==> config.mk <==
export PLATFORM = ihp-sg13g2
export DESIGN_NAME = usb_rx_ctrl
export DESIGN_NICKNAME = d
export VERILOG_FILES = /design/src/rtl/usb_rx_ctrl.sv
export SDC_FILE = /design/constraint.sdc
export NUM_CORES = 1
export LEC_CHECK = 0
export ABC_AREA = 1
export BUFFER_PORTS_ARGS = -buffer_cell sg13g2_buf_2
export CORE_MARGIN = 20
export CORE_UTILIZATION = 35
export DETAILED_ROUTE_END_ITERATION = 8
export SLEW_MARGIN = 25
export SYNTH_ARGS = -nofsm -noshare
export SYNTH_HDL_FRONTEND = slang
export SYNTH_SLANG_ARGS = --single-unit
==> constraint.sdc <==
create_clock -name clk -period 1.34 [get_ports clk]
set_input_delay 0.268 -clock clk [delete_from_list [all_inputs] [get_ports clk]]
set_output_delay 0.268 -clock clk [all_outputs]
set_load 0.005 [all_outputs]
==> src/rtl/usb_rx_ctrl.sv <==
`default_nettype none
// ============================================================================
// Module   : usb_rx_ctrl
// Purpose  : USB packet receive control: SYNC check, PID latch control,
//            per-PID byte counting and FIFO write routing.
// Options  : USB_RX_TIMEOUT_EN adds an inter-byte idle timeout.
// Revision : 1.0 - initial release
// ============================================================================
module usb_rx_ctrl #(
    parameter logic [7:0] SYNC_BYTE      = 8'h80,
    parameter int         MAX_DATA       = 66,
    parameter int         TOKEN_LEN      = 2,
    parameter int         TIMEOUT_CYCLES = 1024
) (
    input  logic       clk,
    input  logic       rst,
    input  logic       byte_valid,
    input  logic [7:0] rcv_data,
    input  logic       eop,
    input  logic [3:0] rx_packet,
    input  logic       PID_err,
    input  logic       fifo_full,
    output logic       PID_clear,
    output logic       PID_mode,
    output logic       store_rx_data,
    output logic       rx_transfer_active,
    output logic       rx_done,
    output logic       rx_error,
    output logic [6:0] rx_byte_count
);

    typedef enum logic [2:0] {
        S_IDLE     = 3'd0,
        S_WAIT_PID = 3'd1,
        S_CHK_PID  = 3'd2,
        S_DATA     = 3'd3,
        S_TOKEN    = 3'd4,
        S_HSHK     = 3'd5,
        S_ERR_WAIT = 3'd6
    } state_t;

    localparam logic [3:0] C_PID_OUT   = 4'b0001;
    localparam logic [3:0] C_PID_IN    = 4'b1001;
    localparam logic [3:0] C_PID_DATA0 = 4'b0011;
    localparam logic [3:0] C_PID_DATA1 = 4'b1011;
    localparam logic [3:0] C_PID_ACK   = 4'b0010;
    localparam logic [6:0] C_CNT_MAX   = 7'd127;
    localparam logic [6:0] C_MAX_DATA  = 7'(MAX_DATA);
    localparam logic [6:0] C_TOKEN_LEN = 7'(TOKEN_LEN);

    state_t     r_state;
    logic       r_pend_bv;
    logic       r_pend_eop;
    logic [6:0] r_count;
    logic       r_pid_clear;
    logic       r_active;
    logic       r_done;
    logic       r_error;

    logic       w_bv;
    logic       w_eop;
    logic       w_accept;
    logic       w_reject;
    logic       w_eop_ok;
    logic       w_timeout;
    logic [6:0] w_cnt_inc;
    logic [6:0] w_new_cnt;

    // Byte/eop arriving during CHK_PID are replayed in the following state.
    assign w_bv      = byte_valid | r_pend_bv;
    assign w_eop     = eop | r_pend_eop;
    assign w_cnt_inc = (r_count == C_CNT_MAX) ? r_count : r_count + 7'd1;

    always_comb begin
        w_accept = 1'b0;
        w_reject = 1'b0;
        w_eop_ok = 1'b0;
        case (r_state)
            S_DATA: begin
                w_accept = w_bv && !fifo_full && (r_count < C_MAX_DATA);
                w_reject = w_bv && !w_accept;
            end
            S_TOKEN: begin
                w_accept = w_bv && (r_count < C_TOKEN_LEN);
                w_reject = w_bv && !w_accept;
            end
            S_HSHK: begin
                w_reject = w_bv;
            end
            default: ;
        endcase
        w_new_cnt = w_accept ? w_cnt_inc : r_count;
        case (r_state)
            S_DATA:  w_eop_ok = (w_new_cnt >= 7'd2);
            S_TOKEN: w_eop_ok = (w_new_cnt == C_TOKEN_LEN);
            S_HSHK:  w_eop_ok = 1'b1;
            default: w_eop_ok = 1'b0;
        endcase
    end

    // FIFO and PID latch sample rcv_data in the strobe cycle, so these are Mealy.
    always_comb begin
        store_rx_data = 1'b0;
        PID_mode      = 1'b0;
        if (!rst) begin
            store_rx_data = (r_state == S_DATA) && w_accept;
            PID_mode      = (r_state == S_WAIT_PID) && byte_valid;
        end
    end

`ifdef USB_RX_TIMEOUT_EN
    logic [9:0] r_idle_cnt;

    assign w_timeout = (r_state != S_IDLE) && !byte_valid && !eop &&
                       (r_idle_cnt == 10'(TIMEOUT_CYCLES - 1));

    always_ff @(posedge clk) begin
        if (rst || (r_state == S_IDLE) || byte_valid || eop || w_timeout) begin
            r_idle_cnt <= 10'd0;
        end else begin
            r_idle_cnt <= r_idle_cnt + 10'd1;
        end
    end
`else
    assign w_timeout = 1'b0;
`endif

    always_ff @(posedge clk) begin
        if (rst) begin
            r_state     <= S_IDLE;
            r_pend_bv   <= 1'b0;
            r_pend_eop  <= 1'b0;
            r_count     <= 7'd0;
            r_pid_clear <= 1'b0;
            r_active    <= 1'b0;
            r_done      <= 1'b0;
            r_error     <= 1'b0;
        end else begin
            r_pid_clear <= 1'b0;
            r_done      <= 1'b0;
            r_pend_bv   <= 1'b0;
            r_pend_eop  <= 1'b0;
            if (w_timeout) begin
                r_error     <= 1'b1;
                r_pid_clear <= 1'b1;
                r_active    <= 1'b0;
                r_state     <= S_IDLE;
            end else begin
                case (r_state)
                    S_IDLE: begin
                        if (byte_valid && (rcv_data == SYNC_BYTE)) begin
                            r_state     <= S_WAIT_PID;
                            r_pid_clear <= 1'b1;
                            r_active    <= 1'b1;
                            r_error     <= 1'b0;
                            r_count     <= 7'd0;
                        end
                    end
                    S_WAIT_PID: begin
                        if (byte_valid) begin
                            r_state    <= S_CHK_PID;
                            r_pend_eop <= eop;
                        end else if (eop) begin
                            r_error  <= 1'b1;
                            r_active <= 1'b0;
                            r_state  <= S_IDLE;
                        end
                    end
                    S_CHK_PID: begin
                        r_pend_bv  <= byte_valid;
                        r_pend_eop <= r_pend_eop | eop;
                        if (PID_err) begin
                            r_error <= 1'b1;
                            r_state <= S_ERR_WAIT;
                        end else begin
                            case (rx_packet)
                                C_PID_DATA0, C_PID_DATA1: r_state <= S_DATA;
                                C_PID_IN, C_PID_OUT:      r_state <= S_TOKEN;
                                C_PID_ACK:                r_state <= S_HSHK;
                                default: begin
                                    r_error <= 1'b1;
                                    r_state <= S_ERR_WAIT;
                                end
                            endcase
                        end
                    end
                    S_DATA, S_TOKEN, S_HSHK: begin
                        r_count <= w_new_cnt;
                        if (w_eop) begin
                            r_state  <= S_IDLE;
                            r_active <= 1'b0;
                            if (!w_reject && w_eop_ok) begin
                                r_done <= 1'b1;
                            end else begin
                                r_error <= 1'b1;
                            end
                        end else if (w_reject) begin
                            r_error <= 1'b1;
                            r_state <= S_ERR_WAIT;
                        end
                    end
                    S_ERR_WAIT: begin
                        if (w_eop) begin
                            r_active <= 1'b0;
                            r_state  <= S_IDLE;
                        end
                    end
                    default: begin
                        r_active <= 1'b0;
                        r_state  <= S_IDLE;
                    end
                endcase
            end
        end
    end

    assign PID_clear          = r_pid_clear;
    assign rx_transfer_active = r_active;
    assign rx_done            = r_done;
    assign rx_error           = r_error;
    assign rx_byte_count      = r_count;

endmodule
`default_nettype wire

==> impl_metrics.csv, run 1 <==
group,metric,value,unit
synth,syn_avg_cell_area,11.9,sq um
floorplan,die_x,119,um
timing,fanout_violations,0,
cts,cts_buffers,5,
cts,holdBufCountCts,0,
critical_path,r2r_setup_slack,-150,ps
timing,hold_ws,248,ps
power,powerDensity,504,nW/um^2
timing,relSlewSlack,93.0,%
outcome,status,"finished, violations left",
cts,cts_sinks,16,
layout,antenna_cells,0,
synth,synthSimpleGateAreaFrac,40.5,%
hold_path,holdPathEnd,"rx_byte_count[3]",
timing,period_share,111,%
layout,stdcell_count,288,
critical_path,cp.arrival,1560,ps
global_route,grt.total_usage,5.25,%
placement,globalplace.congestion,0.481,
synth,synth_seq_cells,16,
outcome,violations,"negative setup slack",
global_route,grt-ovfl-total,0,
synth,synth_top_area_share,35.9,%
routing,postRouteAntennaNets,0,
routing,avgViaCountPerCell,4.95,
synth,synth_compound_area_share,13.2,%
floorplan,die_area,14200,sq um
timing,setup_viol,2,
synth,synthFlopType,"dfrbpq_1",
routing,first_pass_iters,4,
power,ir_worst_vdd,4.70,mV
synth,syn_inst,183,
hold_path,worstHoldStart,"rst",
timing,clock.fmax,670,MHz
global_route,grt_pass1_wl,8.22,mm
timing,layout_min_cycle_time,1490,ps
floorplan,taps,0,
routing,dr_total_vias,1427,
global_route,grt_pass1_vias,1469,
placement,dpl.cell_count,270,
floorplan,core,5950,sq um
routing,drtIter0Drc,89,
critical_path,critical_path_class,"reg -> reg",
placement,dp.final_hpwl,4.02,mm
synth,synth.area.mux_share,0,%
critical_path,crit_path_start,"rx_byte_count[5]",
floorplan,rows,20,
synth,synth_seq_area_share,35.9,%
layout,nNetsFinal,308,
routing,drc,0,
synth,synth_comb_area_leader,"simple AND/OR/NAND/NOR gates",
placement,dp_slack,-193,ps
routing,route.metal3.wl,2.02,mm
flow_run,drv_cap,0,
timing,rsz0062_at_grt,"yes",
critical_path,startpoint_type,"flop",
layout,syn_to_final_growth,43.5,%
critical_path,reg2reg_depth,15,
floorplan,ioPinCount,31,
cts,cts_root_buf,"buf_4",
critical_path,r2r_end,"rx_error",
hold_path,hp-class,"in -> reg",
routing,wl_per_cell,17.5,um
timing,hold_violations,0,
routing,wl_metal2,2.82,mm
synth,synthTopCellsByArea,"dfrbpq_1 36%, nand2_1 11%, nor2_1 9.0%",
power,leakage,0.183,uW
layout,post-route-util,52.7,%
synth,synth.largest_area_cell,"dfrbpq_1",
timing,finClkSkew,2.82,ps
global_route,grt_max_degree,8,
timing,finalWorstSetupSlack,-153,ps
synth,synth_area,2180,sq um
timing,tightestPinTransition,175,ps
synth,synth_cell_types,29,
floorplan,dieHeight,119,um
layout,layout-drive-gt1-share,24.7,%
routing,wl_metal4,198,um
critical_path,end_kind,"flop",
synth,synth-xor-area-share,1.33,%
cts,htreeDepth,2,
cts,clk_latency,180,ps
critical_path,worstPathRequired,1400,ps
placement,io_buffer_count,30,
critical_path,worstPathMaxFanout,6,
cts,clockBufferDepth,2,
hold_path,whs_path_depth,2,
synth,yosysWarnings,1,
routing,drt_wl_total,5.04,mm
critical_path,r2r_start,"rx_byte_count[5]",
timing,slew_violations,0,
floorplan,start_util,36.7,%
global_route,antenna_found_initial,0,
cts,clk_pin_slew,40,ps
cts,cts_tree,"built",
-- worst max path at each step --
stage          cells after the start  endpoint
6_report                          15  rx_error
5_1_grt                           16  rx_error
4_1_cts                           16  rx_error
3_5_place_dp                      15  rx_error
3_3_place_gp                      14  rx_error
2_1_floorplan                     13  rx_error
-- cells in the mapped netlist (2+ instances only) --
library cell  instances
a21oi_1              12
a22oi_1               4
and2_1                3
and3_1                2
dfrbpq_1             16
inv_1                26
nand2_1              33
nand2_2               4
nand2b_1              4
nand3_1              10
nor2_1               27
nor2b_1               2
nor3_1               10
nor3_2                2
nor4_1                3
o21ai_1              12
-- cell families after synthesis --
kind of cell           count (synthesis)
other                                  1
AO/OA/AOI/OAI                         30
buffers and inverters                 30
XOR/XNOR                               2
AND/OR/NAND/NOR                      104
flip-flops                            16
-- layout make-up --
type / instances / area [sq um]
fillers: 396 / 2820
flip-flops and latches: 16 / 784
multi-input cells: 136 / 1290
inverters: 28 / 167
tie cells: 16 / 116
repair buffers: 87 / 704
clock buffers: 5 / 72.6
-- metal layers --
layer   track usage, %  vias to the layer above  share of wire, %
Metal5               0                        -                 0
Metal4           0.137                        0               3.9
Metal3            7.72                       34                40
Metal2            14.0                      596                56
Metal1               -                      797                 -
-- worst max-delay path, cell delays in order, from the launching register on --
cell and delay, ps:
dfrbpq_1 180, nor2_1 60, nand3_1 150, buf_1 100, nand2b_2 110, nand2_2 70
nand3_1 90, buf_4 100, buf_1 70, a21oi_1 90, nand3_1 110, nand2_2 50
nand2_2 50, nand2_2 40, nand2_2 50, a21oi_2 50
-- registers in the layout, indices dropped and copies added, names as in the netlist --
| signal | cells |
|---|---|
| rx_error | 1 |
| rx_done | 1 |
| r_pend_bv | 1 |
| PID_clear | 1 |
| r_state | 3 |
| rx_transfer_active | 1 |
| rx_byte_count | 7 |
| r_pend_eop | 1 |
-- power by group --
part / total, uW / switching (uW) / internal [uW]
Sequential: 756 / 24.7 / 731
Clock: 245 / 108 / 136
Combinational: 581 / 333 / 248
Total: 1580 / 466 / 1120
-- through the flow --
| step | setup TNS (ps) | cell area (sq um) | power [uW] |
|---|---|---|---|
| global route | -973 | 3140 | 1690 |
| finish | -273 | 3140 | 1580 |
| global placement | -540 | 2860 | 1290 |
| detailed placement | -658 | 2860 | 1290 |
| floorplan | -15.7 | 2290 | 1100 |
| CTS | -197 | 3050 | 1560 |
-- layout by cell type, fill, tap and decap left out, drive strengths merged --
master  count
a21o        1
a21oi      13
a22oi       4
and2        3
and3        2
and4        1
buf        92
dfrbpq     16
inv        28
nand2      37
nand2b      5
nand3      10
nand3b      1
nor2       28
nor2b       2
nor3       12
nor4        3
o21ai      12
tiehi      16
xnor2       1
xor2        1
-- repair_timing --
item | CTS | global route
gates resized for setup | 10 | 13
endpoints found under the setup margin | 2 | 10
setup buffers | 10 | 5
pin swaps | 7 | 5
(Power assumes the default switching activity.)
==> run 2: changes to the inputs <==
--- a/config.mk
+++ b/config.mk
@@ -7,6 +7,7 @@
 export LEC_CHECK = 0
 export ABC_AREA = 1
 export BUFFER_PORTS_ARGS = -buffer_cell sg13g2_buf_2
+export CORE_ASPECT_RATIO = 1.1
 export CORE_MARGIN = 20
 export CORE_UTILIZATION = 35
 export DETAILED_ROUTE_END_ITERATION = 8
==> impl_metrics.csv, run 2 (same netlist as run 1, synthesis figures left out) <==
group,metric,value,unit
outcome,status,"finished, violations left",
outcome,violations,"negative setup slack",
routing,drtIter0Drc,61,
global_route,grt.total_usage,4.95,%
power,ir_worst_vdd,5.35,mV
critical_path,crit_chain,"nor2_2 -> nand3_1 -> nand2_1 -> nand3_1 -> nand2_2 -> buf_1 -> nand2b_1 -> a21oi_2 -> inv_2 -> nand2_2 -> nor3_2 -> nor2b_1 -> nand2_2 -> nand2_2 -> nand2_2 -> a21oi_2",
hold_path,worstHoldStart,"rst",
layout,syn_to_final_growth,40.9,%
floorplan,dieHeight,123,um
routing,drc,0,
cts,cts_tree,"built",
layout,final_common_cell,"buf_1",
placement,io_buffer_count,30,
floorplan,core,5940,sq um
timing,tightestPinTransition,259,ps
power,p_comb_share,35.4,%
hold_path,holdPathEnd,"rx_byte_count[0]",
global_route,gr-usage-metal3,6.95,%
power,leakage,0.186,uW
routing,first_pass_iters,4,
global_route,grt_pass1_vias,1358,
layout,fillers,391,
global_route,grt_max_degree,8,
placement,dpl.cell_count,268,
global_route,grt_most_used_layer,"Metal2",
cts,clk_latency,190,ps
layout,antenna_cells,0,
global_route,use_metal4,0,%
critical_path,worstPathMaxFanout,6,
timing,slew_violations,0,
critical_path,r2r_end,"rx_error",
critical_path,crit_path_frequent_cell,"nand2_2",
power,p_seq_share,48.5,%
floorplan,taps,0,
power,p_int,1100,uW
cts,htreeDepth,2,
timing,hold_violations,0,
timing,clock.fmax,698,MHz
timing,finClkSkew,3.82,ps
cts,cts_root_buf,"buf_4",
placement,globalplace.congestion,0.512,
critical_path,end_kind,"flop",
floorplan,rows,21,
hold_path,whs_path_depth,2,
layout,layout-drive-gt1-share,25.5,%
routing,postRouteAntennaNets,0,
layout,stdcell_count,282,
power,powerDensity,506,nW/um^2
power,switching_share,29.2,%
timing,period_share,107,%
routing,avgViaCountPerCell,5.02,
layout,ff_latch_area,789,sq um
timing,finalWorstSetupSlack,-92.3,ps
timing,relSlewSlack,89.7,%
timing,layout_min_cycle_time,1430,ps
layout,multiInputGateArea,1280,sq um
timing,fin_setup_tns,-184,ps
critical_path,reg2reg_depth,16,
critical_path,r2r_setup_slack,-90,ps
flow_run,drv_cap,0,
timing,setup_viol,3,
critical_path,critical_path_class,"reg -> reg",
placement,dp.final_hpwl,3.94,mm
global_route,grt-ovfl-total,0,
layout,largest_register_ffs,7,
floorplan,die_x,115,um
floorplan,ioPinCount,31,
cts,cts_sinks,16,
global_route,grt_pass1_wl,7.90,mm
power,p_sw,454,uW
layout,nNetsFinal,302,
routing,drt_wl_total,5.00,mm
layout,final_cell_mix,"48 x buf_1, 32 x buf_2, 24 x nand2_1, 24 x nor2_1, 23 x inv_1",
routing,dr_total_vias,1415,
critical_path,startpoint_type,"flop",
global_route,grt_util_metal2,13.8,%
critical_path,worstPathRequired,1410,ps
power,p_clk_share,16.2,%
critical_path,cp.arrival,1500,ps
critical_path,slowest_stage,"dfrbpq_2",
global_route,antenna_found_initial,0,
hold_path,hp-class,"in -> reg",
cts,cts_buffers,5,
critical_path,crit_path_max_incr_delay,190,ps
cts,clockBufferDepth,2,
timing,fanout_violations,0,
floorplan,die_area,14200,sq um
cts,clk_pin_slew,40,ps
floorplan,start_util,36.8,%
routing,wl_per_cell,17.7,um
timing,rsz0062_at_grt,"yes",
critical_path,r2r_start,"rx_byte_count[1]",
[run 2: power groups by stage]
stage | sequential (uW) | clock (uW) | combinational (uW)
3_3_place_gp | 762 | 0 | 511
4_1_cts | 753 | 263 | 525
2_1_floorplan | 767 | 0 | 329
3_5_place_dp | 761 | 0 | 514
5_1_grt | 758 | 281 | 614
6_report | 754 | 251 | 550
[run 2: how the worst max path moves through the flow]
stage	start	to	cells past startpoint
after floorplan	r_state[0]	rx_error	13
after global placement	byte_valid	rx_error	15
after detailed placement	byte_valid	rx_error	15
after CTS	rx_byte_count[3]	rx_error	14
after global routing	rx_byte_count[1]	rx_error	16
final	rx_byte_count[1]	rx_error	16
[run 2: critical path: cells and delay by family, from the launching register on]
kind | cells | cell delay, ps
AO/OA/AOI/OAI | 2 | 170
AND/OR/NAND/NOR | 12 | 810
buffers and inverters | 2 | 130
flip-flops | 1 | 190
[run 2: stage by stage]
step / hold slack [ps] / area [sq um] / setup slack [ps] / utilization, % / power, uW
finish: 269 / 3080 / -92.3 / 51.8 / 1560
global route: 268 / 3080 / -224 / 51.8 / 1650
CTS: 263 / 3020 / -76.4 / 50.9 / 1540
detailed placement: 299 / 2840 / -171 / 47.8 / 1280
global placement: 295 / 2840 / -151 / 47.8 / 1270
floorplan: 285 / 2290 / -15.7 / - / 1100
[run 2: final cells by class]
| cell class | instances | share of cell area, % |
|---|---|---|
| Clock buffer | 5 | 2.36 |
| Inverter | 28 | 5.37 |
| Multi-Input combinational cell | 136 | 41.6 |
| Sequential cell | 16 | 25.6 |
| Tie cell | 16 | 3.77 |
| Timing Repair Buffer | 81 | 21.2 |
[run 2: layer usage]
metal,wire length [um],up-vias
Metal4,204,0
Metal3,1860,37
Metal5,0,-
Metal2,2930,590
Metal1,-,788
[run 2: repair_timing]
item,CTS,global route
resized for setup,11,14
hold buffers,0,0
setup buffers,10,3
setup endpoints to repair,2,11
pin swaps,8,10
